**config.mk**
```make
export PLATFORM = asap7
export DESIGN_NAME = lif_spike_encoder
export DESIGN_NICKNAME = d
export VERILOG_FILES = /design/src/rtl/rpu_pkg.sv /design/src/rtl/refractory_timer.sv /design/src/rtl/lif_spike_encoder.sv
export SDC_FILE = /design/constraint.sdc
export NUM_CORES = 1
export LEC_CHECK = 0
export BUFFER_PORTS_ARGS = -buffer_cell BUFx2_ASAP7_75t_R
export CAP_MARGIN = 0
export CORE_UTILIZATION = 55
export CORNER = BC
export DETAILED_ROUTE_END_ITERATION = 8
export PLACE_DENSITY = 0.86
export SYNTH_ARGS = -nofsm -noshare
export SYNTH_HDL_FRONTEND = slang
export SYNTH_SLANG_ARGS = --single-unit
```
**constraint.sdc**
```tcl
# times in ps, capacitances in fF
create_clock -name clk -period 1154 [get_ports clk]
set_clock_uncertainty 5 [all_clocks]
set_input_delay 0 -clock clk [delete_from_list [all_inputs] [get_ports clk]]
set_output_delay 0 -clock clk [all_outputs]
set_load 2 [all_outputs]
```
**src/rtl/rpu_pkg.sv**
```systemverilog
// Shared types and widths for the spike-processing blocks.
package rpu_pkg;

    localparam int SPIKE_CNT_W = 16;
    localparam int SAMPLE_W    = 8;

    typedef enum logic [1:0] {
        INTEGRATE,
        FIRE,
        REFRACT
    } lif_state_t;

endpackage

```
**src/rtl/refractory_timer.sv**
```systemverilog
// 8-bit loadable down-counter that times the dead period after a spike.
module refractory_timer (
    input  logic       clk,
    input  logic       rst,
    input  logic       load,
    input  logic [7:0] load_val,
    output logic       busy,
    output logic       done
);

    logic [7:0] count_q;

    // NOTE: sequential state is written with non-blocking assignments only.
    always_ff @(posedge clk or posedge rst) begin
        if (rst) begin
            count_q <= '0;
        end else if (load) begin
            count_q <= load_val;
        end else if (count_q != 8'd0) begin
            count_q <= count_q - 8'd1;
        end
    end

    assign busy = (count_q != 8'd0);
    // done marks the last dead cycle, so the FSM leaves REFRACT at the following edge.
    assign done = (count_q == 8'd1);

endmodule

```
**src/rtl/lif_spike_encoder.sv**
```systemverilog
// Leaky integrate-and-fire neuron: integrates 8-bit samples, leaks every cycle, emits one-cycle spikes.
module lif_spike_encoder
    import rpu_pkg::*;
#(
    parameter int POT_W          = 12,
    parameter int THRESHOLD      = 200,
    parameter int LEAK_SHIFT     = 3,
    parameter int REFRACT_CYCLES = 4
) (
    input  logic                   clk,
    input  logic                   rst,
    input  logic                   sample_valid,
    input  logic [SAMPLE_W-1:0]    sample_data,
    output logic                   sample_ready,
    output logic                   spike_out,
    output logic [POT_W-1:0]       membrane,
    output logic                   refractory,
    output logic [SPIKE_CNT_W-1:0] spike_count
);

    lif_state_t             state_q, state_d;
    logic [POT_W-1:0]       membrane_d;
    logic                   spike_d;
    logic [SPIKE_CNT_W-1:0] count_d;
    logic                   timer_load, timer_busy, timer_done;
    logic                   accept;
    logic [POT_W-1:0]       leak;
    logic [POT_W:0]         acc_full;
    logic [POT_W-1:0]       acc_sat;

    refractory_timer u_timer (
        .clk      (clk),
        .rst      (rst),
        .load     (timer_load),
        .load_val (8'(REFRACT_CYCLES)),
        .busy     (timer_busy),
        .done     (timer_done)
    );

    assign sample_ready = (state_q == INTEGRATE);
    assign refractory   = (state_q == FIRE) || (state_q == REFRACT);
    assign accept       = sample_valid && sample_ready;

    // One extra bit of headroom so the sum cannot wrap before it is clamped.
    assign leak     = membrane >> LEAK_SHIFT;
    assign acc_full = {1'b0, membrane} - {1'b0, leak}
                    + (accept ? (POT_W+1)'(sample_data) : '0);
    assign acc_sat  = acc_full[POT_W] ? '1 : acc_full[POT_W-1:0];

    // NOTE: every output of this block gets a default first, so no latch can be inferred.
    always_comb begin
        state_d    = state_q;
        membrane_d = membrane;
        spike_d    = 1'b0;
        count_d    = spike_count;
        timer_load = 1'b0;
        case (state_q)
            INTEGRATE: begin
                if (acc_sat >= POT_W'(THRESHOLD)) begin
                    membrane_d = '0;
                    spike_d    = 1'b1;
                    count_d    = (spike_count == '1) ? spike_count : spike_count + 1'b1;
                    state_d    = FIRE;
                end else begin
                    membrane_d = acc_sat;
                end
            end
            FIRE: begin
                membrane_d = '0;
                if (REFRACT_CYCLES == 0) begin
                    state_d = INTEGRATE;
                end else begin
                    timer_load = 1'b1;
                    state_d    = REFRACT;
                end
            end
            REFRACT: begin
                membrane_d = '0;
                if (timer_done || !timer_busy) state_d = INTEGRATE;
            end
            default: state_d = INTEGRATE;
        endcase
    end

    always_ff @(posedge clk or posedge rst) begin
        if (rst) begin
            state_q     <= INTEGRATE;
            membrane    <= '0;
            spike_out   <= 1'b0;
            spike_count <= '0;
        end else begin
            state_q     <= state_d;
            membrane    <= membrane_d;
            spike_out   <= spike_d;
            spike_count <= count_d;
        end
    end

endmodule
```
# After elaboration in Yosys (flattened, before gate mapping)
# Index checks and enable logic that the tools add are counted.
dict set report op_classes {
  n_addsub 4
  n_lt_le_gt_ge 1
  eq_ne 6
  muxes 12
  bitwise_logic 1
  reduce_logical 11
}
# op count
set ops {}
lappend ops {{two-way mux 12 bit} 2}
lappend ops {{two-way mux 8 bit} 3}
lappend ops {{case mux 12 bit (2 select lines)} 1}
lappend ops {{adder 16 x 1 -> 16 bit (second input constant)} 1}
lappend ops {{equality test 16 bit (second input constant)} 1}
lappend ops {{adder 13 x 8 -> 13 bit} 1}
lappend ops {{subtractor 12 x 9 -> 13 bit} 1}
lappend ops {{greater-or-equal comparator 12 x 8 -> 1 bit (second input constant)} 1}
lappend ops {{equality test 8 x 1 -> 1 bit (second input constant)} 1}
lappend ops {{nonzero test 8 bit} 1}
lappend ops {{subtractor 8 x 1 -> 8 bit (second input constant)} 1}
lappend ops {{case mux 2 bit (3 select lines)} 1}
lappend ops {{two-way mux 2 bit} 2}
lappend ops {{!= test 2 x 1 -> 1 bit (second input constant)} 2}
lappend ops {{nonzero test 2 bit} 2}
lappend ops {{two-way mux 1 bit} 3}
lappend ops {{AND reduction 3 bit} 1}
lappend ops {{equality test 2 x 1 -> 1 bit (second input constant)} 1}
lappend ops {{equality test 2 bit (second input constant)} 1}
lappend ops {{zero test 2 bit} 1}
lappend ops {{logical OR 1 bit} 2}
lappend ops {{AND reduction 2 bit} 1}
lappend ops {{OR reduction 2 bit} 1}
lappend ops {{logical AND 1 bit} 1}
lappend ops {{2 further kinds} 2}
dict set report word_totals {
  register_bits 39
  input_bits 11
  output_inout_bits 31
  elab_cells 40
}

# Longest topological paths before layout
# Gate-level depths: netlist of run 1.
dict set report logic_depth {
  word_depth 8
  ltp_mapped 16
  mapped_depth_nobuf 13
}

# Modules after synthesis
# A second synthesis of run 1 with hierarchy kept.
dict set report unflattened {
  cells_unflattened 291
  hier_area_um2 40.532
}
# mod instances cells_per_inst area_each_um2 seq_area_each_um2
set by_module_without_submodules {}
lappend by_module_without_submodules {lif_spike_encoder 1 242 32.922 10.235}
lappend by_module_without_submodules {refractory_timer 1 49 7.611 3.033}

# Least setup slack after synthesis of run 1
# OpenSTA, ideal clock, no wires.
dict set report synth_path {
  kind {register to register}
  startpoint {register state_q[1]}
  endpoint {register spike_count[11]}
  setup_ps 15.5
  arrival_ps 391.0
  required_time_ps 1133.5
  slack_ps 742.5
  stages_incl_launch_ff 16
  path_buffers 3
  period_less_slack_ps 411.5
  cell_sequence {DFFASRHQNx1 > BUFx6f > AND3x4 > BUFx6f > NAND2x1 > FAx1 > OR2x2 > OA211x2 > AO221x1 > NAND2x1 > OA21x2 > AO211x2 > AO32x1 > BUFx6f > AND5x1 > XNOR2x1}
}
dict set report synth_via {
  elab_chain_len 7
}
# item line_no
set synth_lines {}
lappend synth_lines {{from (decl)} lif_spike_encoder.sv:21} ;# lif_state_t state_q, state_d;
lappend synth_lines {{from (signal assigned)} lif_spike_encoder.sv:92} ;# state_q <= state_d;
lappend synth_lines {{zero test 2 bit *} {lif_spike_encoder.sv:40, lif_spike_encoder.sv:57}}
lappend synth_lines {{logical AND 1 bit} lif_spike_encoder.sv:42} ;# assign accept = sample_valid && sample_ready;
lappend synth_lines {{two-way mux 8 bit} lif_spike_encoder.sv:47} ;# + (accept ? (POT_W+1)'(sample_data) : '0);
lappend synth_lines {{adder 13 x 8 -> 13 bit} lif_spike_encoder.sv:47}
lappend synth_lines {{two-way mux 12 bit} lif_spike_encoder.sv:48} ;# assign acc_sat = acc_full[POT_W] ? '1 : acc_full[POT_W-1:0];
lappend synth_lines {{greater-or-equal comparator 12 x 8 -> 1 bit} lif_spike_encoder.sv:59} ;# if (acc_sat >= POT_W'(THRESHOLD)) begin
lappend synth_lines {{AND reduction 3 bit (no line) *} -}
lappend synth_lines {{to (signal assigned)} lif_spike_encoder.sv:95} ;# spike_count <= count_d;
lappend synth_lines {{to (decl)} lif_spike_encoder.sv:18} ;# output logic [SPIKE_CNT_W-1:0] spike_count
# Every way passes the cells marked *; elsewhere a longest branch is shown, timed or not.
# A chain may end at the register's enable or synchronous reset.

# Worst setup path in the final report of run 1
dict set report layout_path {
  startpoint {register state_q[1]}
  endpoint {register spike_count[12]}
}
# The elaborated chain is that of the path after synthesis.

==> flow_metrics.py, run 1 <==
metrics = {
    "run_status": {
        "status": "finished clean",
    },
    "placed_design": {
        "dpl_cell_area_um2": 41.5,
        "gp_congestion": 0.557,
        "dp.cells": 384,
        "hpwl_um": 469,
        "place.port_buffers": 37,
    },
    "timing": {
        "finalSetupTns_ps": 0,
        "rsz0062_at_grt": "false",
        "finalMaxSlewViolations": 0,
        "slew_headroom_pct": 31.8,
        "finalCriticalPeriod_ps": 485,
        "max_freq_ghz": 2.06,
        "fin_crit_sh_pct": 42.1,
        "finalHoldViolCount": 0,
        "worst_pin_slew_ps": 218,
        "final-setup-viol-count": 0,
    },
    "run": {
        "drv_cap": 0,
    },
    "global_route": {
        "grt_max_degree": 36,
        "grt_pass1_vias": 2356,
        "overflow": 0,
        "grt_usage_pct": 7.89,
        "grt_pass1_wl_mm": 1.05,
    },
    "die": {
        "core_um2": 63.4,
        "initial_core_util_pct": 57.9,
        "die_x_um": 10.2,
        "ios": 42,
        "num_rows": 29,
        "die_h_um": 10.2,
        "die-area_um2": 103,
    },
    "cells_and_area": {
        "final_common_cell": "BUFx2",
        "fin_area_um2": 42.2,
        "final_cells": 392,
        "syn2layout_area_growth_pct": 15.0,
        "drive_gt1_share_pct": 31.4,
        "antennaDiodeCount": 0,
        "fillerInstances": 353,
        "nets": 349,
        "regArea_um2": 13.3,
        "final_cell_mix": "BUFx2 (42), INVx1 (39), DFFASRHQNx1 (35), TIEHIx1 (35), AND3x1 (26)",
        "multi_input_area_um2": 20.3,
    },
    "detailed_routing": {
        "wl_per_cell_um": 1.57,
        "final_antenna_net_count": 0,
        "first_iter_violations": 67,
        "drt_drc_violations_left": 0,
        "vias_per_cell": 6.31,
        "drt_pass1_iterations": 4,
        "vias": 2472,
        "routed_wirelength_um": 614,
    },
    "worst_setup_path": {
        "worst_ep_arrival_time_ps": 507,
        "r2r_slack_ps": 669,
        "setup.worst_path.end_class": "register",
        "worstSetupPathType": "reg2reg",
        "cp_data_required_time_ps": 1175,
        "worstReg2RegStart": "state_q[1]",
        "reg2reg_to": "spike_count[12]",
        "crit_fanout": 20,
        "cp-start-kind": "register",
        "r2r_cells": 12,
    },
    "synthesis": {
        "async_flop_share_pct": 100,
        "synth_top_area_share_pct": 36.1,
        "synth_compound_area_share_pct": 14.2,
        "synth_comb_area_leader": "simple AND/OR/NAND/NOR gates",
        "synthSimpleGateAreaFrac_pct": 22.7,
        "syn_area_um2": 36.7,
        "synth_xor_xnor_area_share_pct": 15.3,
        "ys_types": 39,
        "avgSynthCellArea_um2": 0.139,
        "yosysSeqAreaShare_pct": 36.1,
        "synthAdderAreaFrac_pct": 3.13,
        "synthFlopType": "DFFASRHQNx1",
        "yosys-top-cells-area": "DFFASRHQNx1 (36%), AND3x1 (6.2%), XNOR2x2 (5.7%)",
        "syn_inst": 265,
        "synth-seq-cells": 35,
        "synth-warning-count": 1,
        "yosys.area.top_type": "DFFASRHQNx1",
    },
    "clock_tree": {
        "clk_pin_slew_ps": 28,
        "hold_buffers": 0,
        "cts_setup_buffers": 0,
        "cts_root_buf": "BUFx2",
        "clockBufferDepth": 2,
        "clk_latency_ps": 40,
        "htreeDepth": 2,
        "cts_sinks": 35,
        "cts_tree": "built",
        "numCtsBuffers": 5,
        "cts_resized": 0,
    },
    "power": {
        "peakVddDrop_mv": 1.70,
        "power.density_nw_per_um2": 8390,
        "p_leak_nw": 23.2,
    },
    "worst_hold_path": {
        "hold_path.class": "in2async",
    },
}
[power breakdown]
part	internal [mW]	switching (mW)	leakage (nW)
logic	0.119	0.111	18.7
clock network	0.0130	0.0172	0.576
registers	0.0695	0.0248	3.99
total	0.201	0.153	23.2
[critical path, cell delays in order, from the launching register on]
cell         delay [ps]
DFFASRHQNx1          70
AND3x4               39
NAND2x1              15
FAx1                 79
OR2x2                32
OA211x2              28
AO221x1              24
NAND2x1              13
OA21x2               20
AO211x2              18
AO32x1               62
AND5x1               44
XNOR2x1              17
[cells by family (layout without fill, tap and decap cells)]
family          count (synthesis)  after routing
xor+xnor                       34             34
compound gates                 45             45
simple gates                   90             90
buf+inv                        53             85
other cells                     2             39
fa+ha+maj                       6              6
flops                          35             35
[synth_stat cells (all sizes together), types with 7 or more instances]
library cell	count
XOR2	10
XNOR2	24
AND4	8
NOR2	11
AO32	9
AND3	27
OR2	7
OR3	10
OA21	12
DFFASRHQN	35
INV	40
AO21	8
NAND2	14
BUF	13
AND2	8
[stage by stage]
stage	setup slack (ps)	hold WS, ps	utilization [%]	power [mW]
4_1_cts	673	8.68	66.6	0.355
2_1_floorplan	743	31.7	-	0.305
5_1_grt	655	12.0	66.6	0.368
6_report	669	7.33	66.6	0.354
3_3_place_gp	684	36.1	65.4	0.323
3_5_place_dp	677	36.7	65.4	0.325
[area by class of cell]
type,instances,share of cell area [%]
flip-flops and latches,35,31.4
inverters,40,4.18
repair buffers,37,6.39
tie cells,39,4.04
well taps,58,4.00
clock buffers,6,1.42
multi-input cells,175,48.2
clock inverters,2,0.414
[flip-flops by register name, summed over array words and instances, names as in the netlist]
name,flops
spike_count,16
membrane,8
u_timer.count_q,8
state_q,2
spike_out,1
[metal layers]
metal	global-route usage, %	routed length (um)	up-vias
M2	17.9	225	1345
M1	-	-	951
M7	0	0	-
M6	0	0	0
M5	3.06	28	0
M3	15.7	304	143
M4	1.93	56	33
[worst max path at each step]
stage / startpoint / end / slack [ps] / cells past startpoint
after global placement: state_q[1] / spike_count[12] / 684 / 12
after global routing: state_q[1] / spike_count[12] / 655 / 12
after detailed placement: state_q[1] / spike_count[12] / 677 / 12
final: state_q[1] / spike_count[12] / 669 / 12
after floorplan: state_q[1] / spike_count[11] / 743 / 15
after CTS: state_q[1] / spike_count[12] / 673 / 12
No activity file was read; power rests on OpenSTA's default activity.
==> run 2: changes to the inputs <==
Settings changed: CORE_UTILIZATION 55 to 52, PLACE_DENSITY 0.86 to 0.85.
Clock period 1154 ps to 400 ps, I/O delays scaled along.
==> run 2 against run 1 <==
Die area is 4.6% higher. Total power grew to 3.1 times the previous value. Cell count is 5.6% higher. Largest power group unchanged. Highest routed layer unchanged.
==> flow_metrics.py, run 2 (synthesis gave the netlist of run 1 again) <==
metrics = {
    "run_status": {
        "status": "finished clean",
    },
    "die": {
        "ios": 42,
        "die-area_um2": 108,
        "die_x_um": 10.4,
        "initial_core_util_pct": 54.2,
        "die_h_um": 10.4,
        "num_rows": 30,
        "core_um2": 67.8,
    },
    "clock_tree": {
        "clk_pin_slew_ps": 28,
        "htreeDepth": 2,
        "cts_sinks": 35,
        "clockBufferDepth": 2,
        "clk_latency_ps": 40,
        "cts_tree": "built",
        "cts_root_buf": "BUFx2",
        "numCtsBuffers": 5,
    },
    "cells_and_area": {
        "fillerInstances": 337,
        "antennaDiodeCount": 0,
        "final_cell_mix": "BUFx2 (42), INVx1 (39), DFFASRHQNx1 (35), TIEHIx1 (35), AND3x1 (25)",
        "final_common_cell": "BUFx2",
        "regMostFlops": "spike_count",
        "syn2layout_area_growth_pct": 21.5,
        "largest_reg_flops": 16,
        "reg.largest.list": "spike_count: 16 flops, membrane: 8 flops, u_timer.count_q: 8 flops",
        "fin_area_um2": 44.6,
        "nets": 369,
        "drive_gt1_share_pct": 36.4,
    },
    "timing": {
        "final-setup-viol-count": 0,
        "worst_pin_slew_ps": 219,
        "fin_hold_ws_ps": 6.68,
        "finalHoldViolCount": 0,
        "finalCriticalPeriod_ps": 390,
        "max_freq_ghz": 2.56,
        "finalMaxSlewViolations": 0,
        "slew_headroom_pct": 31.6,
        "finalSetupTns_ps": 0,
        "rsz0062_at_grt": "false",
        "fin_crit_sh_pct": 97.5,
    },
    "detailed_routing": {
        "routed_wirelength_um": 681,
        "first_iter_violations": 53,
        "wl_per_cell_um": 1.64,
        "vias_per_cell": 6.39,
        "drt_drc_violations_left": 0,
        "vias": 2645,
        "final_antenna_net_count": 0,
        "drt_pass1_iterations": 4,
    },
    "worst_setup_path": {
        "critical-path-max-stage-delay_ps": 48,
        "setup.worst_path.end_class": "register",
        "crit_fanout": 10,
        "cp-start-kind": "register",
        "cp_data_required_time_ps": 421,
        "path_buf_inv": 4,
        "worst_ep_arrival_time_ps": 411,
        "crit_family": "compound AO/OA/AOI/OAI gates",
        "r2r_cells": 16,
        "worstSetupPathType": "reg2reg",
        "path_cells": "AND3x4 -> BUFx6f -> NAND2x1 -> FAx1 -> BUFx3 -> FAx1 -> INVx1 -> OA211x2 -> AO221x1 -> NAND2x1 -> OA21x2 -> AO211x2 -> AO32x1 -> BUFx6f -> AND4x1 -> XNOR2x1",
        "cp_slowest_cell": "DFFASRHQNx1",
        "worst-path-stages": 16,
    },
    "global_route": {
        "grt_usage_pct": 7.54,
        "grt_pass1_wl_mm": 1.07,
        "grt_max_degree": 36,
        "m2_usage_pct": 15.8,
        "busiest_layer": "M3",
        "overflow": 0,
        "grt_pass1_vias": 2462,
        "grt_use_m4_pct": 1.66,
        "grt_use_m3_pct": 16.6,
    },
    "power": {
        "peakVddDrop_mv": 5.69,
        "p_leak_nw": 25.5,
        "total_power_mw": 1.11,
        "power.density_nw_per_um2": 24900,
    },
    "placed_design": {
        "hpwl_um": 519,
        "place.port_buffers": 37,
        "gp_congestion": 0.562,
        "dpl_cell_area_um2": 43.0,
    },
    "worst_hold_path": {
        "hold_path.class": "in2async",
    },
    "run": {
        "drv_cap": 0,
    },
}
-- run 2: changes by cell type in the layout (fill, tap and decap cells not counted), sizes merged --
cell and delta:
BUF +20
-- run 2: worst register-to-register path, stage by stage (launching register included) --
cell         delay (ps)
DFFASRHQNx1          48
AND3x4               25
BUFx6f               16
NAND2x1              10
FAx1                 38
BUFx3                19
FAx1                 20
INVx1                 9
OA211x2              23
AO221x1              24
NAND2x1              11
OA21x2               21
AO211x2              18
AO32x1               25
BUFx6f               19
AND4x1               28
XNOR2x1              17
-- run 2: per-stage QoR --
step | util, % | worst slack, ps | std cells
2_1_floorplan | - | -3.35 | 302
3_3_place_gp | 63.4 | 5.41 | 397
3_5_place_dp | 63.4 | -1.51 | 397
4_1_cts | 65.0 | 2.17 | 409
5_1_grt | 65.8 | 0.773 | 414
6_report | 65.8 | 9.94 | 414
-- run 2: final timing paths --
kind                       slack, ps        endpoint      startpoint
setup / recovery                  10  spike_count[8]      state_q[0]
hold / removal                     7  spike_count[0]             rst
setup reg to reg                  10  spike_count[8]      state_q[0]
hold reg to reg                   37  spike_count[9]  spike_count[9]
max in group asynchronous        349     membrane[3]             rst
min in group clk                  19     membrane[2]  sample_data[2]
-- run 2: routing by layer --
metal	part of all wire [%]	wire [um]	vias up
M1	-	-	994
M2	34	229	1456
M3	54	370	156
M4	8.1	55	39
M5	3.8	26	0
M6	0	0	0
M7	0	0	-
-- run 2: timing repair --
| item | CTS | global route |
|---|---|---|
| pin swaps | 1 | 5 |
| gates cloned | 0 | 1 |
| hold buffers | 0 | 0 |
| setup buffers | 4 | 4 |
| endpoints found under the setup margin | 12 | 17 |
| gates resized for setup | 0 | 5 |
-- run 2: report_power, final --
| group | internal, mW | switching, mW | leakage [nW] | total, mW |
|---|---|---|---|---|
| combinational | 0.403 | 0.361 | 21.0 | 0.763 |
| clock | 0.0374 | 0.0504 | 0.576 | 0.0879 |
| sequential | 0.200 | 0.0599 | 3.99 | 0.260 |
| total | 0.641 | 0.471 | 25.5 | 1.11 |
-- run 2: layout make-up --
type	count	area [um2]	share of cell area, %
Tap cell	60	1.75	3.92
Tie cell	39	1.71	3.82
Clock buffer	6	0.598	1.34
Inverter	40	1.76	3.95
Multi-Input combinational cell	175	20.8	46.5
Sequential cell	35	13.3	29.7
Clock inverter	2	0.175	0.392
Timing Repair Buffer	57	4.62	10.4
